This run uses the ASAP7 PDK with modified .lib files. The gates' delay, capacitance and power values were changed, so the results differ from those of the original ASAP7. The other PDK files (.lef, .gds, wire RC) are unchanged.

==> src/rtl/mc_controller_pkg.sv <==
// rtl/mc_controller_pkg.sv - shared state, opcode, funct and ALU-control encodings
package mc_controller_pkg;

    typedef enum logic [2:0] {
        S_FETCH  = 3'b000,
        S_DECODE = 3'b001,
        S_EXEC   = 3'b010,
        S_MEM    = 3'b011,
        S_WB     = 3'b100,
        S_TRAP   = 3'b101
    } state_t;

    localparam logic [5:0] OP_RTYPE = 6'b000000;
    localparam logic [5:0] OP_LW    = 6'b100011;
    localparam logic [5:0] OP_SW    = 6'b101011;
    localparam logic [5:0] OP_BEQ   = 6'b000100;
    localparam logic [5:0] OP_ADDI  = 6'b001000;
    localparam logic [5:0] OP_SLTI  = 6'b001010;
    localparam logic [5:0] OP_J     = 6'b000010;
    localparam logic [5:0] OP_JAL   = 6'b000011;

    localparam logic [5:0] FN_ADD = 6'b100000;
    localparam logic [5:0] FN_SUB = 6'b100010;
    localparam logic [5:0] FN_AND = 6'b100100;
    localparam logic [5:0] FN_OR  = 6'b100101;
    localparam logic [5:0] FN_SLT = 6'b101010;
    localparam logic [5:0] FN_JR  = 6'b001000;

    localparam logic [2:0] ALU_AND = 3'b000;
    localparam logic [2:0] ALU_OR  = 3'b001;
    localparam logic [2:0] ALU_ADD = 3'b010;
    localparam logic [2:0] ALU_SUB = 3'b110;
    localparam logic [2:0] ALU_SLT = 3'b111;

endpackage

==> src/rtl/mc_controller_alu_decoder.sv <==
// rtl/mc_controller_alu_decoder.sv - opcode/funct to ALU control and legality
module alu_decoder
    import mc_controller_pkg::*;
(
    input  logic [5:0] opcode,
    input  logic [5:0] funct,
    output logic [2:0] alu_cntrl,
    output logic       legal
);

    always_comb begin
        alu_cntrl = ALU_AND;
        legal     = 1'b1;
        case (opcode)
            OP_RTYPE: begin
                case (funct)
                    FN_ADD:  alu_cntrl = ALU_ADD;
                    FN_SUB:  alu_cntrl = ALU_SUB;
                    FN_AND:  alu_cntrl = ALU_AND;
                    FN_OR:   alu_cntrl = ALU_OR;
                    FN_SLT:  alu_cntrl = ALU_SLT;
                    FN_JR:   alu_cntrl = ALU_AND;
                    default: legal     = 1'b0;
                endcase
            end
            OP_LW, OP_SW, OP_ADDI: alu_cntrl = ALU_ADD;
            OP_SLTI:               alu_cntrl = ALU_SLT;
            OP_BEQ:                alu_cntrl = ALU_SUB;
            OP_J, OP_JAL:          alu_cntrl = ALU_AND;
            default:               legal     = 1'b0;
        endcase
    end

endmodule

==> src/rtl/mc_controller.sv <==
// rtl/mc_controller.sv - multi-cycle MIPS control FSM with ready stalls and retire counter
module mc_controller
    import mc_controller_pkg::*;
(
    input  logic        clk,
    input  logic        rst,
    input  logic [5:0]  opcode,
    input  logic [5:0]  funct,
    input  logic        ZERO,
    input  logic        i_ready,
    input  logic        d_ready,
    output logic        reg_dst,
    output logic        jal_reg,
    output logic        pc_to_reg,
    output logic        alu_src,
    output logic        mem_to_reg,
    output logic        jump_sel,
    output logic        pc_jump,
    output logic        pc_src,
    output logic        reg_write,
    output logic        mem_read,
    output logic        mem_write,
    output logic [2:0]  alu_cntrl,
    output logic        ir_write,
    output logic        pc_en,
    output logic        illegal,
    output logic [31:0] retired
);

    state_t      state_q, state_d;
    logic [5:0]  op_q, op_d, fn_q, fn_d;
    logic        illegal_q, illegal_d;
    logic [31:0] retired_q, retired_d;

    logic [2:0]  dec_alu;
    logic        dec_legal;

    alu_decoder u_alu_decoder (
        .opcode    (op_q),
        .funct     (fn_q),
        .alu_cntrl (dec_alu),
        .legal     (dec_legal)
    );

    logic is_r, is_jr, is_lw, is_sw, is_beq, is_j, is_jal;
    assign is_r   = (op_q == OP_RTYPE);
    assign is_jr  = is_r && (fn_q == FN_JR);
    assign is_lw  = (op_q == OP_LW);
    assign is_sw  = (op_q == OP_SW);
    assign is_beq = (op_q == OP_BEQ);
    assign is_j   = (op_q == OP_J);
    assign is_jal = (op_q == OP_JAL);

    logic       c_reg_dst, c_jal_reg, c_pc_to_reg, c_alu_src, c_mem_to_reg;
    logic       c_jump_sel, c_pc_jump, c_pc_src, c_reg_write, c_mem_read;
    logic       c_mem_write, c_ir_write, c_pc_en;
    logic [2:0] c_alu_cntrl;

    always_comb begin
        state_d      = state_q;
        op_d         = op_q;
        fn_d         = fn_q;
        illegal_d    = illegal_q;
        c_reg_dst    = 1'b0;
        c_jal_reg    = 1'b0;
        c_pc_to_reg  = 1'b0;
        c_alu_src    = 1'b0;
        c_mem_to_reg = 1'b0;
        c_jump_sel   = 1'b0;
        c_pc_jump    = 1'b0;
        c_pc_src     = 1'b0;
        c_reg_write  = 1'b0;
        c_mem_read   = 1'b0;
        c_mem_write  = 1'b0;
        c_ir_write   = 1'b0;
        c_pc_en      = 1'b0;
        c_alu_cntrl  = ALU_AND;
        case (state_q)
            S_FETCH: begin
                c_ir_write = 1'b1;
                if (i_ready) begin
                    op_d    = opcode;
                    fn_d    = funct;
                    state_d = S_DECODE;
                end
            end
            S_DECODE: begin
                if (dec_legal) begin
                    state_d = S_EXEC;
                end else begin
                    state_d   = S_TRAP;
                    illegal_d = 1'b1;
                end
            end
            S_EXEC: begin
                c_alu_cntrl = dec_alu;
                if (is_beq) begin
                    c_pc_src = ZERO;
                    c_pc_en  = 1'b1;
                    state_d  = S_FETCH;
                end else if (is_j || is_jal) begin
                    c_pc_jump   = 1'b1;
                    c_jump_sel  = 1'b1;
                    c_pc_en     = 1'b1;
                    c_jal_reg   = is_jal;
                    c_pc_to_reg = is_jal;
                    c_reg_write = is_jal;
                    state_d     = S_FETCH;
                end else if (is_jr) begin
                    c_pc_jump = 1'b1;
                    c_pc_en   = 1'b1;
                    state_d   = S_FETCH;
                end else if (is_lw || is_sw) begin
                    c_alu_src = 1'b1;
                    state_d   = S_MEM;
                end else begin
                    c_alu_src = !is_r;
                    state_d   = S_WB;
                end
            end
            S_MEM: begin
                c_alu_src   = 1'b1;
                c_alu_cntrl = dec_alu;
                c_mem_read  = is_lw;
                c_mem_write = is_sw;
                if (d_ready) begin
                    c_pc_en = is_sw;
                    state_d = is_lw ? S_WB : S_FETCH;
                end
            end
            S_WB: begin
                c_reg_write  = 1'b1;
                c_pc_en      = 1'b1;
                c_alu_src    = !is_r;
                c_alu_cntrl  = dec_alu;
                c_reg_dst    = is_r;
                c_mem_to_reg = is_lw;
                state_d      = S_FETCH;
            end
            S_TRAP:  state_d = S_TRAP;
            default: state_d = S_FETCH;
        endcase
        retired_d = retired_q + {31'b0, c_pc_en};
    end

    always_ff @(posedge clk or negedge rst) begin
        if (!rst) begin
            state_q   <= S_FETCH;
            op_q      <= 6'b0;
            fn_q      <= 6'b0;
            illegal_q <= 1'b0;
            retired_q <= 32'b0;
        end else begin
            state_q   <= state_d;
            op_q      <= op_d;
            fn_q      <= fn_d;
            illegal_q <= illegal_d;
            retired_q <= retired_d;
        end
    end

    // Gating with rst kills strobes the instant reset asserts, so no partial commit.
    assign reg_dst    = rst & c_reg_dst;
    assign jal_reg    = rst & c_jal_reg;
    assign pc_to_reg  = rst & c_pc_to_reg;
    assign alu_src    = rst & c_alu_src;
    assign mem_to_reg = rst & c_mem_to_reg;
    assign jump_sel   = rst & c_jump_sel;
    assign pc_jump    = rst & c_pc_jump;
    assign pc_src     = rst & c_pc_src;
    assign reg_write  = rst & c_reg_write;
    assign mem_read   = rst & c_mem_read;
    assign mem_write  = rst & c_mem_write;
    assign ir_write   = rst & c_ir_write;
    assign pc_en      = rst & c_pc_en;
    assign alu_cntrl  = rst ? c_alu_cntrl : 3'b000;
    assign illegal    = illegal_q;
    assign retired    = retired_q;

endmodule
==> config.mk <==
export PLATFORM = asap7
export DESIGN_NAME = mc_controller
export DESIGN_NICKNAME = d
export VERILOG_FILES = /design/src/rtl/mc_controller_pkg.sv /design/src/rtl/mc_controller_alu_decoder.sv /design/src/rtl/mc_controller.sv
export SDC_FILE = /design/constraint.sdc
export NUM_CORES = 1
export LEC_CHECK = 0
export ABC_AREA = 0
export BC_NLDM_LIB_FILES = /design/modified/asap7sc7p5t_AO_RVT_FF_nldm_211120.lib /design/modified/asap7sc7p5t_INVBUF_RVT_FF_nldm_220122.lib /design/modified/asap7sc7p5t_OA_RVT_FF_nldm_211120.lib /design/modified/asap7sc7p5t_SIMPLE_RVT_FF_nldm_211120.lib /design/modified/asap7sc7p5t_SEQ_RVT_FF_nldm_220123.lib
export BUFFER_PORTS_ARGS = -buffer_cell BUFx2_ASAP7_75t_R
export CORE_ASPECT_RATIO = 0.8
export CORE_MARGIN = 1
export CORE_UTILIZATION = 54
export CORNER = BC
export DETAILED_ROUTE_END_ITERATION = 8
export HOLD_SLACK_MARGIN = 5.0
export PLACE_DENSITY = 0.83
export SLEW_MARGIN = 20
export SYNTH_ARGS = -nofsm -noshare
export SYNTH_HDL_FRONTEND = slang
export SYNTH_SLANG_ARGS = --single-unit
==> constraint.sdc <==
# times in ps, capacitances in fF
create_clock -name clk -period 340 [get_ports clk]
set_input_delay 68 -clock clk [delete_from_list [all_inputs] [get_ports clk]]
set_output_delay 68 -clock clk [all_outputs]
set_load 1 [all_outputs]
==> asap7_excerpts/config.mk <==
# Some lines of asap7/config.mk
# The design's config.mk overrides what is set with ?=.
export DONT_USE_CELLS          = *x1p*_ASAP7* *xp*_ASAP7*
export DONT_USE_CELLS          += SDF* ICG*
export IO_PLACER_H             ?= M4
export IO_PLACER_V             ?= M5
export MIN_ROUTING_LAYER       ?= M2
export MIN_CLK_ROUTING_LAYER   ?= M4
export MAX_ROUTING_LAYER       ?= M7
==> asap7_excerpts/tech.lef <==
# Some lines of asap7/lef/asap7_tech_1x_201209.lef
LAYER M2
  TYPE ROUTING ;
  DIRECTION HORIZONTAL ;
  WIDTH 0.018 ;
  PITCH 0.045 0.036 ;
END M2
LAYER M3
  TYPE ROUTING ;
  DIRECTION VERTICAL ;
  PITCH 0.036 ;
  WIDTH 0.018 ;
END M3
LAYER M4
  TYPE ROUTING ;
  DIRECTION HORIZONTAL ;
  PITCH 0.048 ;
  WIDTH 0.024 ;
END M4
LAYER M5
  TYPE ROUTING ;
  DIRECTION VERTICAL ;
  PITCH 0.048 ;
  WIDTH 0.024 ;
END M5
LAYER M6
  TYPE ROUTING ;
  DIRECTION HORIZONTAL ;
  PITCH 0.064 ;
  WIDTH 0.032 ;
END M6
LAYER M7
  TYPE ROUTING ;
  DIRECTION VERTICAL ;
  PITCH 0.064 ;
  WIDTH 0.032 ;
  TYPE ROUTING ;
  DIRECTION VERTICAL ;
END M7
# Some lines of asap7/lef/asap7sc7p5t_28_R_1x_220121a.lef
SITE asap7sc7p5t
  CLASS CORE ;
  SIZE 0.054 BY 0.270 ;
END asap7sc7p5t
==> asap7_excerpts/setRC.tcl <==
# Some lines of asap7/setRC.tcl
# Resistance in kohm and capacitance in fF, per um of wire. Final timing uses extracted values instead.
set_layer_rc -layer M2 -resistance 4.62311E-02 -capacitance 1.84542E-01
set_layer_rc -layer M3 -resistance 3.63251E-02 -capacitance 1.53955E-01
set_layer_rc -layer M4 -resistance 2.03083E-02 -capacitance 1.89434E-01
set_layer_rc -layer M5 -resistance 1.93005E-02 -capacitance 1.71593E-01
set_layer_rc -layer M6 -resistance 1.18619E-02 -capacitance 1.76146E-01
set_layer_rc -layer M7 -resistance 1.25311E-02 -capacitance 1.47030E-01
set_wire_rc -signal -resistance 3.23151E-02 -capacitance 1.73323E-01
set_wire_rc -clock -resistance 5.13971E-02 -capacitance 1.44549E-01
==> asap7_excerpts/modified/cells.lib <==
/* Modified .lib (not the original ASAP7 values) */
/* Excerpt of the modified library that the flow read. Cells: for some kinds of gate, the type with
   the most instances after synthesis (run 1). Some cells of the worst setup path after synthesis
   (run 1) are included. Delay tables are given for some arcs of that path, cut to the rows and
   columns near its slews and loads. The other tables are samples, cut to their first index points.
   Units and nominal conditions, the same in each file, are given once. Other cells, attributes and
   tables are omitted. */
/* /design/modified/asap7sc7p5t_AO_RVT_FF_nldm_211120.lib (modified) */
library (asap7sc7p5t_AO_RVT_FF_nldm_211120) {
  delay_model : table_lookup;
  capacitive_load_unit (1,ff);
  leakage_power_unit : "1pW";
  time_unit : "1ps";
  voltage_unit : "1V";
  input_threshold_pct_fall : 50;
  input_threshold_pct_rise : 50;
  nom_voltage : 0.77;
  output_threshold_pct_fall : 50;
  output_threshold_pct_rise : 50;
  slew_lower_threshold_pct_fall : 10;
  slew_lower_threshold_pct_rise : 10;
  slew_upper_threshold_pct_fall : 90;
  slew_upper_threshold_pct_rise : 90;
  lu_table_template (delay_template_7x7_x1) {
    variable_1 : input_net_transition;
    variable_2 : total_output_net_capacitance;
  }
  cell (AO21x1_ASAP7_75t_R) {
    area : 0.08748;
    leakage_power () {
      value : 101.699;
    }
    pin (Y) {
      direction : output;
      function : "(A1 * A2) + (B)";
      timing () {
        related_pin : "A1";
        timing_sense : positive_unate;
        timing_type : combinational;
        cell_rise (delay_template_7x7_x1) {
          index_1 ("5, 10, 20");
          index_2 ("0.72, 1.44, 2.88");
          values ( \
            "6.15275, 7.2878, 9.32085", \
            "6.59085, 7.72775, 9.7581", \
            "7.3162, 8.4739, 10.5259" \
          );
        }
      }
    }
    pin (A1) {
      direction : input;
      capacitance : 0.719209;
    }
    pin (A2) {
      direction : input;
      capacitance : 0.735641;
    }
    pin (B) {
      direction : input;
      capacitance : 0.735977;
    }
  }
}
/* /design/modified/asap7sc7p5t_INVBUF_RVT_FF_nldm_220122.lib (modified) */
library (asap7sc7p5t_INVBUF_RVT_FF_nldm_211120) {
  lu_table_template (delay_template_7x7_x1) {
    variable_1 : input_net_transition;
    variable_2 : total_output_net_capacitance;
  }
  power_lut_template (power_template_7x7_x1) {
    variable_1 : input_transition_time;
    variable_2 : total_output_net_capacitance;
  }
  cell (BUFx2_ASAP7_75t_R) {
    area : 0.0729;
    leakage_power () {
      value : 153.082;
    }
    pin (Y) {
      direction : output;
      function : "A";
      timing () {
        related_pin : "A";
        timing_sense : positive_unate;
        timing_type : combinational;
        cell_rise (delay_template_7x7_x1) {
          index_1 ("5, 10");
          index_2 ("1.44, 2.88");
          values ( \
            "9.11143, 10.7535", \
            "10.2062, 11.8441" \
          );
        }
      }
    }
    pin (A) {
      direction : input;
      capacitance : 0.721303;
    }
  }
  cell (INVx1_ASAP7_75t_R) {
    area : 0.04374;
    leakage_power () {
      value : 31.3116;
    }
    pin (Y) {
      direction : output;
      function : "!A";
      timing () {
        related_pin : "A";
        timing_sense : negative_unate;
        timing_type : combinational;
        cell_rise (delay_template_7x7_x1) {
          index_1 ("40, 80, 160");
          index_2 ("0.72, 1.44, 2.88");
          values ( \
            "10.7718, 14.3092, 19.9399", \
            "14.4781, 19.3349, 26.8407", \
            "19.8768, 26.3239, 36.3246" \
          );
        }
      }
      internal_power () {
        related_pin : "A";
        rise_power (power_template_7x7_x1) {
          index_1 ("5, 10");
          index_2 ("0.72, 1.44");
          values ( \
            "0.126452, 0.130234", \
            "0.121752, 0.124028" \
          );
        }
      }
    }
    pin (A) {
      direction : input;
      capacitance : 0.772599;
    }
  }
}
/* /design/modified/asap7sc7p5t_OA_RVT_FF_nldm_211120.lib (modified) */
library (asap7sc7p5t_OA_RVT_FF_nldm_211120) {
  lu_table_template (delay_template_7x7_x1) {
    variable_1 : input_net_transition;
    variable_2 : total_output_net_capacitance;
  }
  cell (OA21x2_ASAP7_75t_R) {
    area : 0.10206;
    leakage_power () {
      value : 185.877;
    }
    pin (Y) {
      direction : output;
      function : "(A1 * B) + (A2 * B)";
      timing () {
        related_pin : "A1";
        timing_sense : positive_unate;
        timing_type : combinational;
        cell_rise (delay_template_7x7_x1) {
          index_1 ("5, 10");
          index_2 ("1.44, 2.88, 5.76");
          values ( \
            "11.0461, 12.8333, 15.8947", \
            "12.0782, 13.8659, 16.9249" \
          );
        }
      }
    }
    pin (A1) {
      direction : input;
      capacitance : 0.853333;
    }
    pin (A2) {
      direction : input;
      capacitance : 0.894916;
    }
    pin (B) {
      direction : input;
      capacitance : 0.878123;
    }
  }
}
/* /design/modified/asap7sc7p5t_SIMPLE_RVT_FF_nldm_211120.lib (modified) */
library (asap7sc7p5t_SIMPLE_RVT_FF_nldm_250407) {
  lu_table_template (delay_template_7x7) {
    variable_1 : input_net_transition;
    variable_2 : total_output_net_capacitance;
  }
  power_lut_template (power_template_7x7) {
    variable_1 : input_transition_time;
    variable_2 : total_output_net_capacitance;
  }
  cell (AND3x1_ASAP7_75t_R) {
    area : 0.08748;
    cell_leakage_power : 110.265;
    leakage_power () {
      value : 110.265;
    }
    pin (Y) {
      direction : output;
      function : "(A * B * C)";
      timing () {
        related_pin : "A";
        timing_sense : positive_unate;
        timing_type : combinational;
        cell_rise (delay_template_7x7) {
          index_1 ("20, 40, 80");
          index_2 ("2.88, 5.76, 11.52");
          values ( \
            "14.7998, 19.2008, 27.6031", \
            "16.7546, 21.2447, 29.682", \
            "19.402, 23.8782, 32.3998" \
          );
        }
      }
    }
    pin (A) {
      direction : input;
      capacitance : 0.731721;
    }
    pin (B) {
      direction : input;
      capacitance : 0.685941;
    }
    pin (C) {
      direction : input;
      capacitance : 0.722867;
    }
  }
  cell (AND4x1_ASAP7_75t_R) {
    area : 0.10206;
    pin (Y) {
      direction : output;
      function : "(A * B * C * D)";
      timing () {
        related_pin : "B";
        timing_sense : positive_unate;
        timing_type : combinational;
        cell_rise (delay_template_7x7) {
          index_1 ("10, 20, 40");
          index_2 ("0.72, 1.44, 2.88, 5.76");
          values ( \
            "11.6865, 13.2737, 15.9312, 20.5469", \
            "12.7692, 14.3531, 17.0108, 21.6257", \
            "14.4755, 16.1049, 18.8198, 23.5261" \
          );
        }
      }
    }
    pin (A) {
      direction : input;
      capacitance : 0.736501;
    }
    pin (B) {
      direction : input;
      capacitance : 0.687522;
    }
    pin (C) {
      direction : input;
      capacitance : 0.685564;
    }
    pin (D) {
      direction : input;
      capacitance : 0.705663;
    }
  }
  cell (NAND2x1_ASAP7_75t_R) {
    area : 0.08748;
    cell_leakage_power : 128.52;
    leakage_power () {
      value : 128.52;
    }
    pin (Y) {
      direction : output;
      function : "(!A) + (!B)";
      timing () {
        related_pin : "A";
        timing_sense : negative_unate;
        timing_type : combinational;
        cell_rise (delay_template_7x7) {
          index_1 ("5, 10, 20");
          index_2 ("0.72, 1.44");
          values ( \
            "6.97945, 8.78148", \
            "8.45458, 10.2674", \
            "11.0649, 13.2218" \
          );
        }
      }
    }
    pin (A) {
      direction : input;
      capacitance : 1.53215;
    }
    pin (B) {
      direction : input;
      capacitance : 1.53438;
    }
  }
  cell (NOR2x1_ASAP7_75t_R) {
    area : 0.08748;
    cell_leakage_power : 89.4522;
    leakage_power () {
      value : 89.4522;
    }
    pin (Y) {
      direction : output;
      function : "(!A * !B)";
      timing () {
        related_pin : "A";
        timing_sense : negative_unate;
        timing_type : combinational;
        cell_rise (delay_template_7x7) {
          index_1 ("5, 10, 20");
          index_2 ("0.72, 1.44");
          values ( \
            "4.53052, 5.7919", \
            "5.3443, 6.64594", \
            "6.39271, 7.94462" \
          );
        }
      }
    }
    pin (A) {
      direction : input;
      capacitance : 1.60148;
    }
    pin (B) {
      direction : input;
      capacitance : 1.62316;
    }
  }
  cell (OR4x1_ASAP7_75t_R) {
    area : 0.10206;
    cell_leakage_power : 86.7284;
    leakage_power () {
      value : 86.7284;
    }
    pin (Y) {
      direction : output;
      function : "(A) + (B) + (C) + (D)";
      timing () {
        related_pin : "A";
        timing_sense : positive_unate;
        timing_type : combinational;
        cell_rise (delay_template_7x7) {
          index_1 ("5, 10, 20");
          index_2 ("0.72, 1.44");
          values ( \
            "6.24284, 7.53182", \
            "7.13484, 8.42537", \
            "8.36442, 9.68068" \
          );
        }
      }
    }
    pin (A) {
      direction : input;
      capacitance : 0.808024;
    }
    pin (B) {
      direction : input;
      capacitance : 0.754783;
    }
    pin (C) {
      direction : input;
      capacitance : 0.753171;
    }
    pin (D) {
      direction : input;
      capacitance : 0.775445;
    }
  }
  cell (TIEHIx1_ASAP7_75t_R) {
    area : 0.04374;
    cell_leakage_power : 1.41835;
    leakage_power () {
      value : 1.41835;
    }
    pin (H) {
      direction : output;
      function : "1";
    }
  }
  cell (XNOR2x2_ASAP7_75t_R) {
    area : 0.16038;
    cell_leakage_power : 253.159;
    leakage_power () {
      value : 253.159;
    }
    pin (Y) {
      direction : output;
      function : "(A * B) + (!A * !B)";
      timing () {
        related_pin : "A";
        timing_sense : non_unate;
        timing_type : combinational;
        cell_rise (delay_template_7x7) {
          index_1 ("5, 10, 20");
          index_2 ("1.44, 2.88, 5.76");
          values ( \
            "10.9897, 12.1914, 14.349", \
            "11.6021, 12.8067, 14.962", \
            "12.6738, 13.8769, 16.0378" \
          );
        }
      }
      internal_power () {
        related_pin : "B";
        rise_power (power_template_7x7) {
          index_1 ("5, 10");
          index_2 ("1.44, 2.88");
          values ( \
            "1.1147, 1.13229", \
            "1.10405, 1.12059" \
          );
        }
      }
    }
    pin (A) {
      direction : input;
      capacitance : 1.53678;
    }
    pin (B) {
      direction : input;
      capacitance : 1.44036;
    }
  }
}
/* /design/modified/asap7sc7p5t_SEQ_RVT_FF_nldm_220123.lib (modified) */
library (asap7sc7p5t_SEQ_RVT_FF_nldm_220123) {
  lu_table_template (delay_template_7x7) {
    variable_1 : input_net_transition;
    variable_2 : total_output_net_capacitance;
  }
  power_lut_template (passive_power_template_7x1) {
    variable_1 : input_transition_time;
  }
  cell (DFFASRHQNx1_ASAP7_75t_R) {
    area : 0.37908;
    leakage_power () {
      value : 194.484;
    }
    pin (QN) {
      direction : output;
      function : "IQN";
      timing () {
        related_pin : "CLK";
        timing_sense : non_unate;
        timing_type : rising_edge;
        cell_fall (delay_template_7x7) {
          index_1 ("5, 10");
          index_2 ("5.76, 11.52, 23.04");
          values ( \
            "50.187, 64.0139, 88.696", \
            "51.5532, 65.3795, 90.0404" \
          );
        }
      }
    }
    pin (CLK) {
      direction : input;
      capacitance : 0.52831;
      internal_power () {
        when : "(!D * !RESETN * !SETN * !QN)";
        rise_power (passive_power_template_7x1) {
          index_1 ("5, 10, 20");
          values ( \
            "0.377985, 0.372516, 0.367218" \
          );
        }
      }
    }
    pin (D) {
      direction : input;
      capacitance : 0.6546;
    }
    pin (RESETN) {
      direction : input;
      capacitance : 0.843054;
    }
    pin (SETN) {
      direction : input;
      capacitance : 1.22268;
    }
    ff (IQN,IQNN) {
      clear : "!SETN";
      clocked_on : "CLK";
      next_state : "!D";
      preset : "!RESETN";
    }
  }
}
(results with the modified .lib)
# The excerpt's cells in the synthesized netlist (run 1)
# cell count total_area_um2
set synth_cells_by_type {}
lappend synth_cells_by_type {INVx1 53 2.318}
lappend synth_cells_by_type {DFFASRHQNx1 48 18.196}
lappend synth_cells_by_type {XNOR2x2 22 3.528}
lappend synth_cells_by_type {AND3x1 22 1.925}
lappend synth_cells_by_type {AO21x1 19 1.662}
lappend synth_cells_by_type {AND4x1 14 1.429}
lappend synth_cells_by_type {OR4x1 13 1.327}
lappend synth_cells_by_type {NOR2x1 11 0.962}
lappend synth_cells_by_type {BUFx2 8 0.583}
lappend synth_cells_by_type {OA21x2 7 0.714}
lappend synth_cells_by_type {NAND2x1 5 0.437}
lappend synth_cells_by_type {TIEHIx1 1 0.044}
lappend synth_cells_by_type {{types not in the excerpt (20)} 72 8.267}
lappend synth_cells_by_type {total 295 41.393}

# Worst setup path after synthesis (run 1), arc by arc
# OpenSTA, ideal clock, no wires.
dict set report synth_launch {
  path_kind {reg-to-output}
  launch_clock_arrival_ps 0.0
}
# cell arc edges in_slew_ps load_fF cell_delay_ps out_arrival_ps
set synth_path_arcs {}
lappend synth_path_arcs {DFFASRHQNx1 {CLK -> QN} {rise -> fall} 0.0 7.45 52.9 52.9}
lappend synth_path_arcs {INVx1 {A -> Y} {fall -> rise} 42.9 2.68 19.6 72.5}
lappend synth_path_arcs {AND3x1 {A -> Y} {rise -> rise} 24.3 5.70 19.6 92.1}
lappend synth_path_arcs {AND4x1 {B -> Y} {rise -> rise} 20.7 1.65 14.8 106.9}
lappend synth_path_arcs {AND2x2 {B -> Y} {rise -> rise} 8.8 2.45 9.6 116.4}
lappend synth_path_arcs {BUFx2 {A -> Y} {rise -> rise} 6.3 1.00 8.9 125.3}
dict set report synth_capture {
  arrival_ps 125.3
  t_required_ps 272.0
  path_slack_ps 146.7
}

(results with the modified .lib)
==> flow_summary.yaml, run 1 <==
worst_setup_path:
  end_kind: "primary output"
  critical_path_class: "flip-flop to primary output"
  reg2reg_depth: 7
  arrival_ps: 182
  worstPathCellList: "AND4x1 -> AND2x2 -> AO21x1 -> OR2x2 -> OA21x2 -> OAI21x1 -> AND2x2 -> BUFx2"
  reg2reg_slack_ps: 148
  r2r-end: "retired[12]"
  startpoint_type: "flip-flop"
  crit_top_cell: "AND2x2"
  slowest_delay_ps: 59
  crit_required_ps: 272
  cp_max_fo: 7
  reg2reg_from: "state_q[1]"
  cpMaxStageDelayCell: "DFFASRHQNx1"
logic_synthesis:
  synth_compound_area_frac: 0.0951
  seq_area_frac_synth: 0.440
  synthArstFlopShare: 1.00
  synth_simple_gate_area_share: 0.262
  syn_avg_cell_area_um2: 0.140
  ys.warnings.count: 1
  synth_cells: 295
  ys_types: 32
  ys_ff_latch: 48
  syn_area_um2: 41.4
  synthAdderAreaFrac: 0
  yosysTopAreaCellShare: 0.440
  yosys.area_share.xor_xnor: 0.123
  synth_area_leaders: "DFFASRHQNx1 44%, XNOR2x2 8.5%, INVx1 5.6%"
  yosysMostFrequentCell: "INVx1"
  synth_common_cells: "53 x INVx1, 48 x DFFASRHQNx1, 22 x AND3x1, 22 x XNOR2x2, 19 x AO21x1"
  synth_comb_area_leader: "simple AND/OR/NAND/NOR gates"
  synth_top_area_cell: "DFFASRHQNx1"
  synth_top_flop_cell: "DFFASRHQNx1"
grt:
  overflow: 0
  grt_pass1_wl_um: 1300
  grt_max_degree: 32
  grt_pass1_vias: 2810
  grtUsageTotal: 0.0858
placement:
  port_buffers: 65
  dp_hpwl_um: 631
  gp_congestion: 0.604
clocking:
  clock_path_buffers: 2
  cts_resized: 0
  cts_root_buffer: "BUFx2"
  path_clk_slew_ps: 29
  numCtsBuffers: 5
  hold_buffers: 0
  postCtsSetupBuffers: 0
  cts_tree: "built"
  clk_latency_ps: 33
  clock_sinks: 48
  cts-htree-levels: 2
layout:
  diodes: 0
  drive_gt1_frac: 0.333
  area_growth_pct: 20.0
  nets: 421
status:
  outcome: "complete, no violations"
power_and_ir_drop:
  seqPwrFrac: 0.431
  power.density_mw_per_mm2: 20000
  clockPowerShare: 0.109
  intPower_w: 0.000559
  power.leakage_nw: 42.3
  power_frac_comb: 0.460
  p_sw_frac: 0.436
  peakVddDrop_v: 0.00719
  p_switching_w: 0.000432
  finalPower_w: 0.000991
min_path:
  whs_path_depth: 1
  hold_end: "illegal"
  hold_class: "flip-flop to flip-flop"
  hp-start: "illegal"
die:
  core_um2: 73.5
  dieArea_um2: 116
  initial_core_util: 0.563
  ios: 66
  die_width_um: 11.8
  dieHeight_um: 9.83
  fp-row-count: 28
timing:
  max_freq_mhz: 4000
  report.final.setup_viol: 0
  finalHoldViolations: 0
  finalCriticalPeriod_ps: 250
  worst_slew_pin_slew_ps: 106
  rsz0062_at_grt: "false"
  slew_headroom: 0.668
  skew_ps: 5.48
  final-max-slew-violation-count: 0
  period_share: 0.735
  final.setup.tns_ps: 0
detailed_routing:
  drtIter0Drc: 109
  routed_wl_um: 814
  ant_nets: 0
  wl_per_cell_um: 1.77
  drtPass1Iterations: 3
  drc: 0
  viasPerCell: 6.76
  num_vias: 3118
flow_run:
  cap_violations: 0
==> layout make-up <==
class                   count  area, um^2
multi-input cells         182        19.9
repair buffers             66        4.88
inverters                  53        2.32
clock inverters             3       0.306
fillers                   423        23.8
well taps                  56        1.63
flip-flops and latches     48        18.2
clock buffers               5       0.365
tie cells                  48        2.10
==> placed cells by master, fill, tap and decap left out, drive strengths merged, types with 4 or more instances in the layout <==
master,count
OR3,12
NAND2,6
AO21,20
XNOR2,31
AND3,22
OR2,11
OR5,5
AND5,4
AND2,14
AND4,14
INV,56
DFFASRHQN,48
BUF,71
OA21,7
OR4,13
TIEHI,48
NOR2,12
==> power by group through the flow <==
stage / sequential (W) / combinational, W / clock, W
after floorplan: 0.000397 / 0.000415 / 0
after global placement: 0.000431 / 0.000448 / 0
after detailed placement: 0.000433 / 0.000453 / 0
after CTS: 0.000425 / 0.000455 / 0.000109
after global routing: 0.000431 / 0.000474 / 0.000115
final: 0.000427 / 0.000456 / 0.000109
==> layer usage <==
metal	vias up	GRT usage	routed length, um
M1	1141	-	-
M2	1684	0.212	299
M3	248	0.157	375
M4	45	0.0255	102
M5	0	0.0300	36
M6	0	0	0
M7	-	0	0
==> worst max-delay path, delay by kind of cell, from the launching register on <==
family,cells,cell delay [ps]
flip-flops,1,59
AND/OR/NAND/NOR,4,49
buffers and inverters,1,9
AO/OA/AOI/OAI,3,29
==> stage by stage <==
stage | worst slack, ps | std cells | utilization | area (um^2) | hold slack, ps
2_1_floorplan | 147 | 342 | - | 43.4 | 33.6
3_3_place_gp | 120 | 453 | 0.667 | 49.0 | 35.3
3_5_place_dp | 120 | 453 | 0.667 | 49.0 | 35.3
4_1_cts | 93.1 | 461 | 0.676 | 49.7 | 35.9
5_1_grt | 86.9 | 461 | 0.676 | 49.7 | 35.3
6_report | 90.1 | 461 | 0.676 | 49.7 | 35.3
==> registers in the layout, summed over array words and instances, names as in the netlist <==
signal   cells
fn_q         6
illegal      1
op_q         6
retired     32
state_q      3
==> how the worst max path moves through the flow <==
| stage | startpoint | end | slack [ps] | depth (start not counted) |
|---|---|---|---|---|
| floorplan | state_q[1] | pc_to_reg | 147 | 5 |
| global placement | rst | pc_src | 120 | 4 |
| detailed placement | rst | pc_src | 120 | 4 |
| CTS | op_q[4] | alu_src | 93 | 8 |
| global route | op_q[4] | alu_src | 87 | 8 |
| finish | op_q[4] | alu_src | 90 | 8 |
==> cells by family after synthesis <==
logic type / count (synthesis)
simple gates: 113
buf+inv: 64
flops: 48
compound gates: 38
xor+xnor: 31
other cells: 1
(Power assumes the default switching activity.)
==> run 2, diff against run 1 <==
--- a/config.mk
+++ b/config.mk
@@ -10,11 +10,11 @@
 export BUFFER_PORTS_ARGS = -buffer_cell BUFx2_ASAP7_75t_R
 export CORE_ASPECT_RATIO = 0.8
 export CORE_MARGIN = 1
-export CORE_UTILIZATION = 54
+export CORE_UTILIZATION = 50
 export CORNER = BC
 export DETAILED_ROUTE_END_ITERATION = 8
 export HOLD_SLACK_MARGIN = 5.0
-export PLACE_DENSITY = 0.83
+export PLACE_DENSITY = 0.81
 export SLEW_MARGIN = 20
 export SYNTH_ARGS = -nofsm -noshare
 export SYNTH_HDL_FRONTEND = slang
==> constraint.sdc (replaced) <==
# times in ps, capacitances in fF
create_clock -name clk -period 210 [get_ports clk]
set_input_delay 42 -clock clk [delete_from_list [all_inputs] [get_ports clk]]
set_output_delay 42 -clock clk [all_outputs]
set_load 1 [all_outputs]
(results with the modified .lib)
==> run 2 against run 1 <==
  * Die area rose by 6.5%
  * Critical path type unchanged
  * Largest cell class unchanged
  * Total power rose by 71%
  * Sequential cell count did not move
  * Sequential power rose by 48%
==> flow_summary.yaml, run 2 (synthesis results as in run 1) <==
clocking:
  cts_root_buffer: "BUFx2"
  path_clk_slew_ps: 23
  hold_buffers: 0
  cts_tree: "built"
  clk_latency_ps: 31
  numCtsBuffers: 5
  cts-htree-levels: 2
  clock_sinks: 48
  clock_path_buffers: 2
layout:
  layout_common_cells: "70 x BUFx2, 52 x INVx1, 48 x DFFASRHQNx1, 48 x TIEHIx1"
  largest_register_ffs: 32
  fill_cells: 436
  area_growth_pct: 23.4
  diodes: 0
  drive_gt1_frac: 0.360
  final_common_cell: "BUFx2"
  nets: 435
worst_setup_path:
  arrival_ps: 163
  reg2reg_depth: 8
  critical_path_class: "flip-flop to primary output"
  reg2reg_from: "state_q[0]"
  worstSetupEndpoint: "alu_src"
  crit_top_cell: "AND2x2"
  slowest_delay_ps: 48
  startpoint_type: "flip-flop"
  crit_path_start: "op_q[2]"
  reg2reg_slack_ps: 31
  worstPathCellList: "AND2x2 -> AND2x2 -> AO21x2 -> OR2x2 -> OA21x2 -> OAI21x1 -> AND2x2 -> BUFx2"
  cp_max_fo: 5
  r2r-end: "retired[12]"
  cpMaxStageDelayCell: "DFFASRHQNx1"
  end_kind: "primary output"
  crit_required_ps: 168
detailed_routing:
  routed_wl_um: 849
  num_vias: 3140
  wl_m4_um: 104
  wl_m3_um: 387
  drc: 0
  drt-m2-wl_um: 309
  viasPerCell: 6.58
  wl_per_cell_um: 1.78
  drtIter0Drc: 96
  drtPass1Iterations: 4
  ant_nets: 0
timing:
  report.final.setup_viol: 0
  period_share: 0.975
  finalCriticalPeriod_ps: 205
  final-max-slew-violation-count: 0
  worst_slew_pin_slew_ps: 84.6
  slew_headroom: 0.736
  hold_slack_ps: 8.94
  rsz0062_at_grt: "false"
  skew_ps: 3.85
  max_freq_mhz: 4880
  final.setup.tns_ps: 0
  finalHoldViolations: 0
grt:
  overflow: 0
  grt_max_degree: 47
  grt_pass1_vias: 2827
  grt_pass1_wl_um: 1320
  grtUsageTotal: 0.0829
status:
  outcome: "complete, no violations"
min_path:
  hold_class: "input port to async pin"
placement:
  port_buffers: 65
  gp_congestion: 0.589
  dp_hpwl_um: 643
power_and_ir_drop:
  peakVddDrop_v: 0.0123
  power.density_mw_per_mm2: 33200
  power.leakage_nw: 44.6
die:
  core_um2: 79.1
  fp-row-count: 29
  dieHeight_um: 10.1
  ios: 66
  die_width_um: 12.2
  initial_core_util: 0.524
  dieArea_um2: 123
flow_run:
  cap_violations: 0
-- run 2: cell types whose count changed in the layout (fill, tap and decap cells not counted), sizes merged --
| cell | change |
|---|---|
| BUF | +17 |
| INV | -3 |
-- run 2: layer usage --
metal,part of all wire,GRT usage
M2,0.36,0.200
M3,0.46,0.150
M4,0.12,0.0246
M5,0.055,0.0339
M6,0,0
M7,0,0
-- run 2: cell type report --
class | instances | area [um^2] | share of cell area
Multi-Input combinational cell | 182 | 19.9 | 0.389
Tie cell | 48 | 2.10 | 0.0411
Sequential cell | 48 | 18.2 | 0.356
Timing Repair Buffer | 80 | 6.05 | 0.118
Clock buffer | 8 | 0.831 | 0.0163
Tap cell | 58 | 1.69 | 0.0331
Inverter | 53 | 2.33 | 0.0457
-- run 2: metrics by stage --
stage               instances  total power (W)   util  setup slack [ps]  cell area [um^2]
floorplan                 342          0.00131      -              36.4              43.4
global placement          458          0.00143  0.623              29.5              49.3
detailed placement        458          0.00145  0.623              26.3              49.3
CTS                       471          0.00166  0.639             0.922              50.5
global route              477          0.00175  0.646             0.175              51.1
finish                    477          0.00169  0.646              5.23              51.1
-- run 2: worst min-delay path by stage --
stage | endpoint | slack (ps) | cells past startpoint
after global routing | illegal | 7 | 1
final | illegal | 9 | 1
after floorplan | fn_q[0] | 27 | 0
after CTS | illegal | 8 | 1
after detailed placement | illegal | 35 | 1
after global placement | illegal | 35 | 1
-- run 2: critical path: cells and delay by family, from the launching register on --
| family | cells | cell delay [ps] |
|---|---|---|
| buffers and inverters | 1 | 8 |
| AND/OR/NAND/NOR | 4 | 44 |
| flip-flops | 1 | 48 |
| AO/OA/AOI/OAI | 3 | 30 |
-- run 2: repair_timing --
| item | 4_1_cts | 5_1_grt |
|---|---|---|
| setup endpoints to repair | 4 | 4 |
| setup buffers | 5 | 6 |
| gates resized for setup | 1 | 1 |
| hold endpoints to repair | 0 | 0 |
-- run 2: power breakdown --
| group | internal, W | leakage (nW) | total [W] | switching [W] |
|---|---|---|---|---|
| Clock | 0.0000799 | 1.11 | 0.000196 | 0.000116 |
| Combinational | 0.000395 | 37.5 | 0.000868 | 0.000473 |
| Sequential | 0.000523 | 6.06 | 0.000631 | 0.000107 |
==> run 3, diff against run 2 <==
--- a/config.mk
+++ b/config.mk
@@ -9,13 +9,14 @@
 export BC_NLDM_LIB_FILES = /design/modified/asap7sc7p5t_AO_RVT_FF_nldm_211120.lib /design/modified/asap7sc7p5t_INVBUF_RVT_FF_nldm_220122.lib /design/modified/asap7sc7p5t_OA_RVT_FF_nldm_211120.lib /design/modified/asap7sc7p5t_SIMPLE_RVT_FF_nldm_211120.lib /design/modified/asap7sc7p5t_SEQ_RVT_FF_nldm_220123.lib
 export BUFFER_PORTS_ARGS = -buffer_cell BUFx2_ASAP7_75t_R
 export CORE_ASPECT_RATIO = 0.8
-export CORE_MARGIN = 1
+export CORE_MARGIN = 1.2
 export CORE_UTILIZATION = 50
 export CORNER = BC
 export DETAILED_ROUTE_END_ITERATION = 8
 export HOLD_SLACK_MARGIN = 5.0
 export PLACE_DENSITY = 0.81
-export SLEW_MARGIN = 20
+export SETUP_SLACK_MARGIN = 10.0
+export SLEW_MARGIN = 5
 export SYNTH_ARGS = -nofsm -noshare
 export SYNTH_HDL_FRONTEND = slang
 export SYNTH_SLANG_ARGS = --single-unit
(results with the modified .lib)
==> run 3 against run 2 <==
  * Die area grew 7.4%
  * Register-to-register slack lost 5 ps
  * Final cell count grew 2.1%
  * Sequential cell count is the same
  * Wire length grew 1.4%
  * Global-route usage shrank 0.49 points
  * Largest cell class unchanged
  * Largest power group unchanged
  * Highest routed layer unchanged
==> flow_summary.yaml, run 3 (synthesis results as in run 1) <==
layout:
  nets: 445
  multi_input_area_um2: 20.1
  fill_cells: 427
  layout_common_cells: "69 x BUFx2, 51 x INVx1, 48 x DFFASRHQNx1, 48 x TIEHIx1, 25 x BUFx3"
  final_common_cell: "BUFx2"
  area_growth_pct: 26.2
  diodes: 0
  regArea_um2: 18.2
  drive_gt1_frac: 0.387
  largest_register_ffs: 32
timing:
  slew_headroom: 0.843
  final-max-slew-violation-count: 0
  hold_slack_ps: 12.0
  report.final.setup_viol: 0
  skew_ps: 4.42
  rsz0062_at_grt: "true"
  final.setup.tns_ps: 0
  period_share: 0.961
  finalHoldViolations: 0
  worst_slew_pin_slew_ps: 50.2
  max_freq_mhz: 4960
  worst_slack_ps: 8.26
  finalCriticalPeriod_ps: 202
detailed_routing:
  routed_wl_um: 861
  viasPerCell: 6.47
  drtIter0Drc: 104
  drt-m2-wl_um: 328
  wl_m4_um: 79
  num_vias: 3149
  drc: 0
  drtPass1Iterations: 4
  ant_nets: 0
  wl_m3_um: 411
  wl_per_cell_um: 1.77
clocking:
  cts-htree-levels: 2
  numCtsBuffers: 5
  hold_buffers: 0
  cts_root_buffer: "BUFx2"
  path_clk_slew_ps: 25
  clock_path_buffers: 2
  clock_sinks: 48
  cts_tree: "built"
  clk_latency_ps: 31
min_path:
  hold_class: "input port to async pin"
worst_setup_path:
  startpoint_type: "flip-flop"
  end_kind: "primary output"
  cp_max_fo: 5
  crit_required_ps: 168
  arrival_ps: 160
  critical_path_class: "flip-flop to primary output"
  crit_path_start: "op_q[2]"
  reg2reg_from: "op_q[1]"
die:
  die_width_um: 12.6
  dieHeight_um: 10.5
  core_um2: 79.1
  dieArea_um2: 132
  ios: 66
  fp-row-count: 29
  initial_core_util: 0.524
placement:
  gp_congestion: 0.576
  dp_hpwl_um: 657
  port_buffers: 65
  post-place-ws_ps: 33.9
power_and_ir_drop:
  power.leakage_nw: 46.5
  finalPower_w: 0.00173
  power.density_mw_per_mm2: 33200
  peakVddDrop_v: 0.0108
grt:
  grt_max_degree: 23
  grt_pass1_vias: 2942
  overflow: 0
  grt_pass1_wl_um: 1390
  grtUsageTotal: 0.0780
status:
  outcome: "complete, no violations"
flow_run:
  cap_violations: 0
run 3: layout make-up:
cell class,count,area share
Clock buffer,7,0.0117
Sequential cell,48,0.348
Clock inverter,1,0.00167
Tap cell,58,0.0324
Tie cell,48,0.0402
Inverter,53,0.0449
Multi-Input combinational cell,182,0.386
Timing Repair Buffer,90,0.135
run 3: final timing paths:
path	end	slack, ps	cells after the start
worst min-delay path	op_q[2]	12	1
min in group clk	op_q[4]	12	2
worst max register to register	retired[12]	26	9
worst max-delay path	alu_src	8	8
max in group asynchronous	retired[10]	153	2
worst min register to register	illegal	35	1
run 3: critical path: stages (launching register included):
cell and delay [ps]:
DFFASRHQNx1 49, AND2x2 14, AND4x1 8, AO21x2 12, OR2x2 11, OA21x2 12
OAI21x1 6, AND2x2 8, BUFx3 8
run 3: repair_timing:
action | CTS | global route
endpoints found under the setup margin | 6 | 5
pin swaps | 9 | 8
setup buffers | 16 | 3
resized for setup | 7 | 3
run 3: per-layer routing:
| layer | vias to the layer above | share of wire | GRT usage |
|---|---|---|---|
| M5 | 0 | 0.048 | 0.0250 |
| M1 | 1190 | - | - |
| M6 | 0 | 0 | 0 |
| M7 | - | 0 | 0 |
| M4 | 52 | 0.092 | 0.0185 |
| M2 | 1694 | 0.38 | 0.184 |
| M3 | 213 | 0.48 | 0.153 |
run 3: power by group:
group	total (W)	switching [W]	internal (W)
clock	0.000177	0.000119	0.0000577
combinational	0.000926	0.000492	0.000434
sequential	0.000631	0.000108	0.000523
total	0.00173	0.000720	0.00101
run 3: per-stage QoR:
step	utilization	area, um^2	std cells
after floorplan	-	43.4	342
after global placement	0.626	49.5	460
after detailed placement	0.626	49.5	460
after CTS	0.656	51.9	484
after global routing	0.661	52.3	487
final	0.661	52.3	487
